$ cat src/rtl/reg2out_pkg.sv
// reg2out shared constants: default width and {p2,p1} state encoding.
// Optional feature macro: REG2OUT_BYPASS_EN (same-cycle reload on final ack).
package reg2out_pkg;

    localparam int WIDTH_DEF = 32;

    localparam logic [1:0] ST_IDLE  = 2'b00;
    localparam logic [1:0] ST_ONLY1 = 2'b01;
    localparam logic [1:0] ST_ONLY2 = 2'b10;
    localparam logic [1:0] ST_BOTH  = 2'b11;

endpackage

$ cat src/rtl/reg2out_pend.sv
// reg2out_pend: one pending-flag cell; load overrides ack-clear.
module reg2out_pend (
    input  logic clk,
    input  logic reset,
    input  logic load,
    input  logic sel_bit,
    input  logic ack,
    output logic pend
);

    logic pend_q, pend_d;

    always_comb begin
        pend_d = pend_q;
        if (load)
            pend_d = sel_bit;
        else if (ack)
            pend_d = 1'b0;
    end

    always_ff @(posedge clk or negedge reset) begin
        if (!reset)
            pend_q <= 1'b0;
        else
            pend_q <= pend_d;
    end

    assign pend = pend_q;

endmodule

$ cat src/rtl/reg2out.sv
// reg2out: single-entry output register forked to two acked consumers.
// Define REG2OUT_BYPASS_EN to allow a write in the cycle the last ack lands.
module reg2out
    import reg2out_pkg::*;
#(
    parameter int WIDTH = WIDTH_DEF
) (
    input  logic             clk,
    input  logic             reset,
    input  logic             wen,
    input  logic [WIDTH-1:0] din,
    input  logic [1:0]       sel,
    output logic             in_ready,
    output logic [WIDTH-1:0] dout,
    output logic             valid1,
    input  logic             ack1,
    output logic             valid2,
    input  logic             ack2,
    output logic             ovf
);

    logic [WIDTH-1:0] r_q, r_d;
    logic             ovf_q, ovf_d;
    logic             p1, p2;
    logic             accept;

    always_comb begin
`ifdef REG2OUT_BYPASS_EN
        in_ready = (!p1 || ack1) && (!p2 || ack2);
`else
        in_ready = !p1 && !p2;
`endif
    end

    assign accept = wen && in_ready;

    always_comb begin
        r_d   = accept ? din : r_q;
        ovf_d = ovf_q || (wen && !in_ready);
    end

    always_ff @(posedge clk or negedge reset) begin
        if (!reset) begin
            r_q   <= '0;
            ovf_q <= 1'b0;
        end else begin
            r_q   <= r_d;
            ovf_q <= ovf_d;
        end
    end

    reg2out_pend u_pend1 (
        .clk     (clk),
        .reset   (reset),
        .load    (accept),
        .sel_bit (sel[0]),
        .ack     (ack1),
        .pend    (p1)
    );

    reg2out_pend u_pend2 (
        .clk     (clk),
        .reset   (reset),
        .load    (accept),
        .sel_bit (sel[1]),
        .ack     (ack2),
        .pend    (p2)
    );

    assign dout   = r_q;
    assign valid1 = p1;
    assign valid2 = p2;
    assign ovf    = ovf_q;

endmodule

$ cat config.mk
export PLATFORM = asap7
export DESIGN_NAME = reg2out
export DESIGN_NICKNAME = d
export VERILOG_FILES = /design/src/rtl/reg2out_pkg.sv /design/src/rtl/reg2out_pend.sv /design/src/rtl/reg2out.sv
export SDC_FILE = /design/constraint.sdc
export NUM_CORES = 1
export LEC_CHECK = 0
export BUFFER_PORTS_ARGS = -buffer_cell BUFx2_ASAP7_75t_R
export CAP_MARGIN = 20
export CORE_ASPECT_RATIO = 0.7
export CORE_MARGIN = 2
export CORE_UTILIZATION = 40
export CORNER = WC
export CTS_CLUSTER_SIZE = 24
export DETAILED_ROUTE_END_ITERATION = 10
export PLACE_DENSITY = 0.66
export SLEW_MARGIN = 0
export SYNTH_ARGS = -nofsm -noshare
export SYNTH_HDL_FRONTEND = slang
export SYNTH_SLANG_ARGS = --single-unit
$ cat constraint.sdc
# times in ps, capacitances in fF
create_clock -name clk -period 540 [get_ports clk]
set_input_delay 54 -clock clk [delete_from_list [all_inputs] [get_ports clk]]
set_output_delay 54 -clock clk [all_outputs]
set_load 1 [all_outputs]
**Word level (Yosys, flattened, before mapping)**

Cells that the tools add are included.
Widths: inputs -> output; s select.

- Bits in writable memories: 0
- Output and inout port bits: 36
- Input port bits: 39
- Bits in registers: 35
- Word-level logic and storage cells: 17
- ROM bits: 0
- Memories: 0
- Bits in latches: 0

- Add/sub/neg operators: 0
- Shifts and indexed selects: 0
- Bitwise operators: 0
- Muxes and demuxes: 4
- Equality and inequality tests: 0
- Order comparisons: 0
- Reduce and logical (&&, ||, !) cells: 9
- $mul: 0
- Divide/modulo/power cells: 0

Operators by type and width:

| operator | count |
|---|---|
| $mux 1 | 4 |
| $reduce_bool 2->1 | 2 |
| $logic_and 1x1->1 | 3 |
| $logic_not 1->1 | 3 |
| $logic_or 1x1->1 | 1 |

**Depth between registers and ports, before layout**

Gate-level depths: netlist of the first run.

- Word-level depth: 5
- Mapped depth: 5

**By module**

A second synthesis of the first run with hierarchy kept.

- Cell total of the unflattened synthesis: 156
- Area, all modules: 23.138 sq um

Modules (own cells, without submodules):

| module | sequential area each (sq um) | area an instance (sq um) | times used | cells each |
|---|---|---|---|---|
| reg2out | 12.510 | 21.680 | 1 | 146 |
| reg2out_pend | 0.379 | 0.729 | 2 | 5 |

**Least setup slack after synthesis of the first run**

No wires, ideal clock.

- Kind: register to register
- From: register u_pend2.pend_q (netlist: u_pend2.pend)
- To: register r_q[19] (netlist: dout[19])
- Data arrival time: 242.6 ps
- Buffers on the path: 2
- Cell stages (with the launch flop): 5
- Path slack: 263.4 ps
- Library setup time: 34.0 ps
- Period minus slack after synthesis: 276.6 ps
- Required time: 506.0 ps
- Cells stage by stage: DFFASRHQNx1 -> AND3x1 -> BUFx6f -> BUFx3 -> OA21x2

- Longest elaborated chain between the ends: 3

RTL lines:

| element | line | RTL |
|---|---|---|
| start, declared | reg2out_pend.sv:11 | `logic pend_q, pend_d;` |
| start signal, assigned | reg2out_pend.sv:25 | `pend_q <= pend_d;` |
| $logic_not 1->1 | reg2out.sv:31 | `in_ready = !p1 && !p2;` |
| $logic_and 1x1->1 | reg2out.sv:31 |  |
| $logic_and 1x1->1 | reg2out.sv:35 | `assign accept = wen && in_ready;` |
| end signal, assigned | reg2out.sv:47 | `r_q <= r_d;` |
| end, declared | reg2out.sv:22 | `logic [WIDTH-1:0] r_q, r_d;` |

No other way between the ends.
A chain may end at the register's enable or synchronous reset.

**Worst setup path after layout of the first run**

- From: register u_pend1.pend_q (netlist: u_pend1.pend)
- To: output port in_ready

- Longest elaborated chain between the ends: 2

RTL lines:

| element | line | RTL |
|---|---|---|
| start, declared | reg2out_pend.sv:11 |  |
| start signal, assigned | reg2out_pend.sv:25 |  |
| $logic_not 1->1 | reg2out.sv:31 |  |
| $logic_and 1x1->1 | reg2out.sv:31 |  |
| end, declared | reg2out.sv:13 | `output logic in_ready,` |

No other way between the ends.

==> results of run 1 <==
-- where the power goes --
part / total, mW / internal [mW] / switching, mW
clock: 0.0347 / 0.0162 / 0.0184
combinational: 0.0704 / 0.0403 / 0.0299
sequential: 0.0847 / 0.0733 / 0.0112
-- cells by family (layout without fill, tap and decap cells) --
family | count (synthesis) | after routing | share of synthesized area (%)
buffers and inverters | 47 | 144 | 13.1
AO/OA/AOI/OAI | 35 | 35 | 15.6
flip-flops | 35 | 35 | 58.0
AND/OR/NAND/NOR | 34 | 34 | 13.1
other | 1 | 35 | 0.191
-- routing by layer --
metal	wire, um	part of all wire (%)	global-route usage (%)	vias up
M7	0	0	0	-
M6	0	0	0	0
M5	39	7.5	2.27	0
M4	75	14	3.60	49
M3	217	42	7.66	117
M2	187	36	9.79	813
M1	-	-	-	674
-- final timing paths --
check                                   from  endpoint  slack [ps]
worst max-delay path            u_pend1.pend  in_ready         217
worst min-delay path                  din[0]   dout[0]           6
worst max register to register  u_pend1.pend   dout[1]         237
worst min register to register           ovf       ovf          83
max in group asynchronous              reset  dout[29]         468
min in group asynchronous              reset  dout[15]          13
-- registers in the layout, summed over array words and instances (netlist names) --
| signal | cells |
|---|---|
| ovf | 1 |
| u_pend2.pend | 1 |
| dout | 32 |
| u_pend1.pend | 1 |
-- area by class of cell --
type / instances / area [um^2]
tie: 35 / 1.53
timing repair buffer: 98 / 7.26
fill: 310 / 21.0
sequential: 35 / 13.3
tap: 44 / 1.28
multi-input combinational: 69 / 6.56
clock buffer: 8 / 0.714
inverter: 38 / 1.66
-- cell usage after synthesis, drive strengths merged --
cell,number
DFFASRHQN,35
AND3,1
TIEHI,1
INV,38
BUF,9
AO32,2
OR4,1
OAI21,1
AND2,1
OA21,1
NOR2,31
AO21,31
-- repair_timing --
action | 4_1_cts | 5_1_grt
setup endpoints to repair | 0 | 0
hold buffers | 3 | 19
endpoints found under the hold margin | 3 | 17
==> results by group, run 1 <==
Clock network
  – Worst-path clk slew: 48 ps
  – Clock sinks: 35
  – Worst-skew pair later-pin latency: 76 ps
  – Post_cts resized: 0
  – Maximum clock insertion buffer count: 2
  – Postcts setup bufs: 0
  – CTS Buf Count: 5
  – Root Driver: BUFx2
  – CTS H-tree lvls: 2
  – CTS tree: done

Route
  – Remaining antenna violation count: 0
  – Routed wire per std cell: 1.59 um
  – Drt total wl: 520 um
  – DR vias: 1,653
  – TritonRoute pass-1 iters: 2
  – 1st-iter DRT viols: 48
  – # DRC: 0
  – DR vias/cell: 5.06

STA
  – Final min period: 323 ps
  – RSZ-0062 raised after global routing: false
  – Setup TNS: 0 ps
  – Measured slew at the worst slew-check pin: 230 ps
  – Fin. max-slew vios: 0
  – Setup Viol. Count Final: 0
  – Final Hold Viols: 0
  – Final worst path period share: 59.8%
  – Skew final: 7.69 ps
  – Hold Slack: 6.35 ps
  – Slew HR: 28.0%
  – Fmax: 3100 MHz
  – Final WS setup: 217 ps

Worst setup path
  – Worst Path Max Fanout: 4
  – Crit-path leading delay family: flip-flops
  – Critical path endpoint category: primary output
  – Crit. path cell count: 2
  – CP max-delay cell: DFFASRHQNx1
  – Critical path arrival: 269 ps
  – Reg2Reg Depth: 3
  – Crit path required time: 486 ps
  – Crit path buf inv count: 1
  – Cell Chain, Critical Path: AND2x2, BUFx2
  – Slowest cell delay on critical path: 109 ps
  – Crit start category: flop
  – CP Class: reg2out

Die
  – Core Region: 53.2 um^2
  – Die X: 13.0 um
  – Std cell rows: 22
  – Die Y-Extent: 10.3 um
  – Die footprint: 135 um^2
  – Initial Util: 43.0%
  – IO Count: 75

Synthesis
  – Cells after synthesis: 152
  – Synth unique cells: 16
  – Sequential area share after synthesis: 58.0%
  – Netlist Area Pre-Place: 22.9 um^2
  – Synth top area cells: DFFASRHQNx1 (58%), AO21x2 (12%), NOR2x1 (12%), INVx1 (7.3%), BUFx12f (3.4%)
  – Synth Area per Inst: 0.151 um^2
  – FF+latch count, synth: 35
  – Synth area leader: DFFASRHQNx1
  – Synth warn: 1
  – Yosys top cell area share: 58.0%

Finish
  – Ant diodes: 0
  – Fin cells: 327
  – Share of post-route cells with drive strength above 1: 48.1%
  – Area grow syn2layout: 41.1%
  – Final Instance Area: 32.3 um^2
  – Layout Utilization: 60.6%
  – Commonest non-fill, non-tap cell in the layout: BUFx2
  – Final net count: 321
  – Commonest non-fill, non-tap cells in the layout: BUFx2 (103), INVx1 (38), DFFASRHQNx1 (35), TIEHIx1 (35), NOR2x1 (31)

Placement
  – Detailed Place HPWL: 409 um
  – RePlAce Congestion: 0.526
  – Port bufs: 74
  – Dpl cells: 297
  – Placement-stage cell area: 30.0 um^2
  – Place WS: 251 ps

Global route
  – First-pass GRT wire length: 796 um
  – Gr usage total: 4.67%
  – Vias in the first global route: 1,535
  – Largest net degree at the start of global routing: 41
  – GR Overflow Total: 0

Power and ir drop
  – VDD IR max: 2.27 mV
  – Pleak: 291 nW
  – Pwr Total: 0.190 mW
  – Pwr dens: 5880 nW/um^2

Job
  – Max_cap viols: 0

Hold path
  – Worst Hold Class: in2reg
  – Worst Hold Depth: 2

Status
  – Status: completed
(Power assumes the default switching activity.)
==> run 2, diff against run 1 <==
--- a/config.mk
+++ b/config.mk
@@ -13,7 +13,7 @@
 export CORNER = WC
 export CTS_CLUSTER_SIZE = 24
 export DETAILED_ROUTE_END_ITERATION = 10
-export PLACE_DENSITY = 0.66
+export PLACE_DENSITY = 0.68
 export SLEW_MARGIN = 0
 export SYNTH_ARGS = -nofsm -noshare
 export SYNTH_HDL_FRONTEND = slang
==> constraint.sdc (replaced) <==
# times in ps, capacitances in fF
create_clock -name clk -period 262 [get_ports clk]
set_input_delay 26.2 -clock clk [delete_from_list [all_inputs] [get_ports clk]]
set_output_delay 26.2 -clock clk [all_outputs]
set_load 1 [all_outputs]
==> results by group, run 2 (same netlist as run 1, synthesis figures left out) <==
Clock network
  – CTS H-tree lvls: 2
  – CTS tree: done
  – Worst-skew pair later-pin latency: 72 ps
  – CTS Buf Count: 5
  – Maximum clock insertion buffer count: 2
  – Root Driver: BUFx2
  – Clock sinks: 35
  – Worst-path clk slew: 50 ps

STA
  – Final worst path period share: 112%
  – Slew HR: 28.1%
  – Fmax: 3400 MHz
  – Skew final: 3.91 ps
  – Final WS setup: -32.0 ps
  – Setup TNS: -436 ps
  – Final Hold Viols: 0
  – RSZ-0062 raised after global routing: true
  – Measured slew at the worst slew-check pin: 230 ps
  – Setup Viol. Count Final: 37
  – Hold Slack: 5.21 ps
  – Fin. max-slew vios: 0
  – Final min period: 294 ps

Finish
  – Final Instance Area: 38.5 um^2
  – Commonest non-fill, non-tap cell in the layout: BUFx2
  – Commonest non-fill, non-tap cells in the layout: BUFx2 (139), INVx1 (37), DFFASRHQNx1 (35), TIEHIx1 (35), BUFx3 (33)
  – Number of flip-flops under the largest register name: 32
  – Fin cells: 398
  – Final net count: 392
  – Layout Utilization: 72.3%
  – Multi-input logic area: 6.63 um^2
  – Area grow syn2layout: 68.3%
  – Register Area: 13.3 um^2
  – Fillers: 273
  – Ant diodes: 0
  – Share of post-route cells with drive strength above 1: 59.0%

Worst setup path
  – CP startpoint: u_pend2.pend
  – Worst Path Max Fanout: 2
  – R2R Path Start: u_pend2.pend
  – Critical path endpoint category: primary output
  – Crit path required time: 236 ps
  – Crit start category: flop
  – Critical path arrival: 268 ps
  – CP Class: reg2out

Die
  – Die footprint: 135 um^2
  – Die X: 13.0 um
  – Std cell rows: 22
  – Core Region: 53.2 um^2
  – Die Y-Extent: 10.3 um
  – Initial Util: 43.0%
  – IO Count: 75

Route
  – Remaining antenna violation count: 0
  – DR vias/cell: 5.13
  – TritonRoute pass-1 iters: 4
  – DR vias: 2,042
  – Drt total wl: 633 um
  – Routed wire per std cell: 1.59 um
  – # DRC: 0
  – 1st-iter DRT viols: 24

Global route
  – Largest net degree at the start of global routing: 36
  – GR Overflow Total: 0
  – First-pass GRT wire length: 896 um
  – Gr usage total: 5.21%
  – Vias in the first global route: 1,779

Placement
  – RePlAce Congestion: 0.518
  – Placement-stage cell area: 30.1 um^2
  – Port bufs: 74
  – Detailed Place HPWL: 417 um
  – Dpl cells: 299

Hold path
  – Min-Delay Startpoint: din[25]
  – Worst Hold Class: in2reg

Status
  – Status: complete, but fails checks
  – Failing checks: setup timing

Power and ir drop
  – Pleak: 394 nW
  – VDD IR max: 5.28 mV
  – Pwr dens: 11,700 nW/um^2

Job
  – Max_cap viols: 0
[run 2: through the flow]
| step | power (mW) | setup slack (ps) |
|---|---|---|
| 2_1_floorplan | 0.274 | -8.34 |
| 3_3_place_gp | 0.320 | -16.5 |
| 3_5_place_dp | 0.321 | -20.5 |
| 4_1_cts | 0.421 | -33.1 |
| 5_1_grt | 0.468 | -43.5 |
| 6_report | 0.450 | -32.0 |
[run 2: path summary, 6_finish.rpt]
| check | endpoint | slack [ps] | cells past startpoint |
|---|---|---|---|
| max in group asynchronous | dout[22] | 192 | 2 |
| setup / recovery | in_ready | -32 | 3 |
| hold / removal | dout[25] | 5 | 3 |
| min in group asynchronous | dout[7] | 7 | 2 |
| setup reg to reg | dout[2] | -15 | 3 |
| hold reg to reg | ovf | 101 | 2 |
[run 2: routing by layer]
layer  GRT usage, %  up-vias  wire (um)
M5             2.48        0         41
M4             4.23       35         93
M2             11.0     1055        234
M1                -      816          -
M7                0        -          0
M3             8.40      136        264
M6                0        0          0
[run 2: area by class of cell]
| cell class | count | share of cell area [%] |
|---|---|---|
| Timing Repair Buffer | 169 | 34.8 |
| Sequential cell | 35 | 34.5 |
| Multi-Input combinational cell | 69 | 17.2 |
| Inverter | 38 | 4.36 |
| Tie cell | 35 | 3.98 |
| Tap cell | 44 | 3.33 |
| Clock buffer | 8 | 1.86 |
[run 2: repair_timing]
item	in CTS	in global routing
setup buffers	14	16
gates cloned	1	0
resized for setup	20	26
hold buffers	38	22
endpoints found under the hold margin	69	22
pin swaps	1	0
endpoints found under the setup margin	51	68
[run 2: worst max-delay path, stage by stage, from the launching register on]
cell and delay [ps]:
DFFASRHQNx1 101, BUFx3 40, AND2x4 30, BUFx6f 25
[run 2: where the power goes]
group	total, mW	internal (mW)	switching [mW]	leakage, nW
registers	0.170	0.151	0.0188	82.2
logic	0.208	0.127	0.0807	301
clock network	0.0715	0.0334	0.0380	10.8
total	0.450	0.312	0.137	394
==> run 3, diff against run 2 <==
--- a/config.mk
+++ b/config.mk
@@ -8,11 +8,12 @@
 export BUFFER_PORTS_ARGS = -buffer_cell BUFx2_ASAP7_75t_R
 export CAP_MARGIN = 20
 export CORE_ASPECT_RATIO = 0.7
-export CORE_MARGIN = 2
 export CORE_UTILIZATION = 40
 export CORNER = WC
 export CTS_CLUSTER_SIZE = 24
 export DETAILED_ROUTE_END_ITERATION = 10
+export GPL_ROUTABILITY_DRIVEN = 1
+export HOLD_SLACK_MARGIN = 10.0
 export PLACE_DENSITY = 0.68
 export SLEW_MARGIN = 0
 export SYNTH_ARGS = -nofsm -noshare
==> results by group, run 3 (same netlist as run 1, synthesis figures left out) <==
Status
  – Status: complete, but fails checks
  – Failing checks: setup timing

STA
  – Final worst path period share: 114%
  – Final Hold Viols: 0
  – Slew HR: 70.1%
  – Final min period: 299 ps
  – Final WS setup: -37.4 ps
  – Hold Slack: 22.0 ps
  – Setup TNS: -587 ps
  – Skew final: 6.06 ps
  – RSZ-0062 raised after global routing: true
  – Fin. max-slew vios: 0
  – Fmax: 3340 MHz
  – Setup Viol. Count Final: 35
  – Measured slew at the worst slew-check pin: 95.7 ps

Power and ir drop
  – Pleak: 416 nW
  – Switch Pwr: 0.137 mW
  – Internal power: 0.323 mW
  – Pwr dens: 11,400 nW/um^2
  – Gate power share: 46.8%
  – Sw Share: 29.7%
  – VDD IR max: 5.66 mV
  – Seq pwr share: 36.6%
  – Part of the power in the clock network: 16.6%
  – Pwr Total: 0.461 mW

Clock network
  – CTS tree: done
  – Clock sinks: 35
  – Root Driver: BUFx2
  – Worst-skew pair later-pin latency: 76 ps
  – CTS H-tree lvls: 2
  – Worst-path clk slew: 46 ps
  – Maximum clock insertion buffer count: 2
  – CTS Buf Count: 5

Die
  – Die X: 11.0 um
  – Die footprint: 91.9 um^2
  – Die Y-Extent: 8.33 um
  – IO Count: 75
  – Std cell rows: 23
  – Initial Util: 41.1%
  – Core Region: 55.7 um^2

Placement
  – Dpl cells: 305
  – RePlAce Congestion: 0.509
  – Detailed Place HPWL: 338 um
  – Place WS: -18.8 ps
  – Port bufs: 74
  – Placement-stage cell area: 30.6 um^2

Global route
  – First-pass GRT wire length: 923 um
  – GR Overflow Total: 0
  – Gr usage total: 7.87%
  – Vias in the first global route: 2,100
  – Largest net degree at the start of global routing: 26

Worst setup path
  – Internal reg-to-reg setup slack: -27 ps
  – Critical path arrival: 273 ps
  – Critical path endpoint category: primary output
  – CP Class: reg2out
  – R2R Path Start: u_pend2.pend
  – CP startpoint: u_pend2.pend
  – Reg2Reg Depth: 3
  – Worst Path Max Fanout: 2
  – FF-to-FF End: dout[7]
  – Setup crit end: in_ready
  – Crit start category: flop
  – Crit path required time: 236 ps

Route
  – 1st-iter DRT viols: 80
  – Routed wire per std cell: 1.31 um
  – # DRC: 0
  – DR vias/cell: 5.02
  – Remaining antenna violation count: 0
  – DR vias: 2,130
  – TritonRoute pass-1 iters: 3
  – Drt total wl: 554 um

Finish
  – Share of post-route cells with drive strength above 1: 61.6%
  – Fillers: 288
  – Number of flip-flops under the largest register name: 32
  – Commonest non-fill, non-tap cell in the layout: BUFx2
  – Ant diodes: 0
  – Layout Utilization: 72.4%
  – Final net count: 416
  – Area grow syn2layout: 76.2%
  – Fin cells: 424
  – Commonest non-fill, non-tap cells in the layout: BUFx2 (158), INVx1 (37), DFFASRHQNx1 (35), TIEHIx1 (35), BUFx3 (35)
  – Final Instance Area: 40.3 um^2

Job
  – Max_cap viols: 0

Hold path
  – Worst Hold Depth: 3
  – Worst Hold Class: in2reg
## run 3: cell types whose count changed in the layout (fill, tap and decap cells not counted)
| cell | delta |
|---|---|
| BUFx6f | +4 |
| BUFx8 | +2 |
| BUFx10 | -1 |
| BUFx2 | +19 |
| BUFx3 | +2 |
| BUFx12f | -2 |
## run 3: how the worst min path moves through the flow
stage / slack, ps / end / start
after global placement: 44 / dout[16] / reset
after CTS: 11 / dout[3] / reset
after global routing: 16 / dout[19] / din[19]
after floorplan: -2 / dout[0] / reset
final: 22 / dout[19] / din[19]
after detailed placement: 46 / dout[15] / reset
## run 3: what timing repair did
item / in CTS / in global routing
gates resized for setup: 16 / 30
setup buffers: 19 / 16
endpoints found under the setup margin: 56 / 67
hold buffers: 74 / 1
hold endpoints to repair: 48 / 3
pin swaps: 1 / 0
cloned: 1 / 0
## run 3: layer usage
metal	wire, um	part of all wire, %	global-route usage [%]
M2	210	38	16.9
M3	258	47	14.4
M4	58	10	4.77
M5	26	4.7	2.69
M6	0	0	0
M7	0	0	0
## run 3: worst max-delay path, stage by stage (launching register included)
cell and delay, ps:
DFFASRHQNx1 103, BUFx3 40, AND2x4 30, BUFx6f 24
## run 3: power by group through the flow
stage	combinational (mW)	sequential (mW)	clock (mW)
3_5_place_dp	0.144	0.176	0
3_3_place_gp	0.143	0.176	0
5_1_grt	0.227	0.171	0.0826
2_1_floorplan	0.0994	0.174	0
6_report	0.216	0.169	0.0764
4_1_cts	0.187	0.170	0.0780
## run 3: layout make-up
class                      instances  area [um^2]  area share [%]
tap                               46         1.34            3.33
timing repair buffer             193         15.1            37.4
sequential                        35         13.3            32.9
inverter                          38         1.68            4.16
multi-input combinational         69         6.63            16.5
tie                               35         1.53            3.80
clock buffer                       8        0.787            1.95
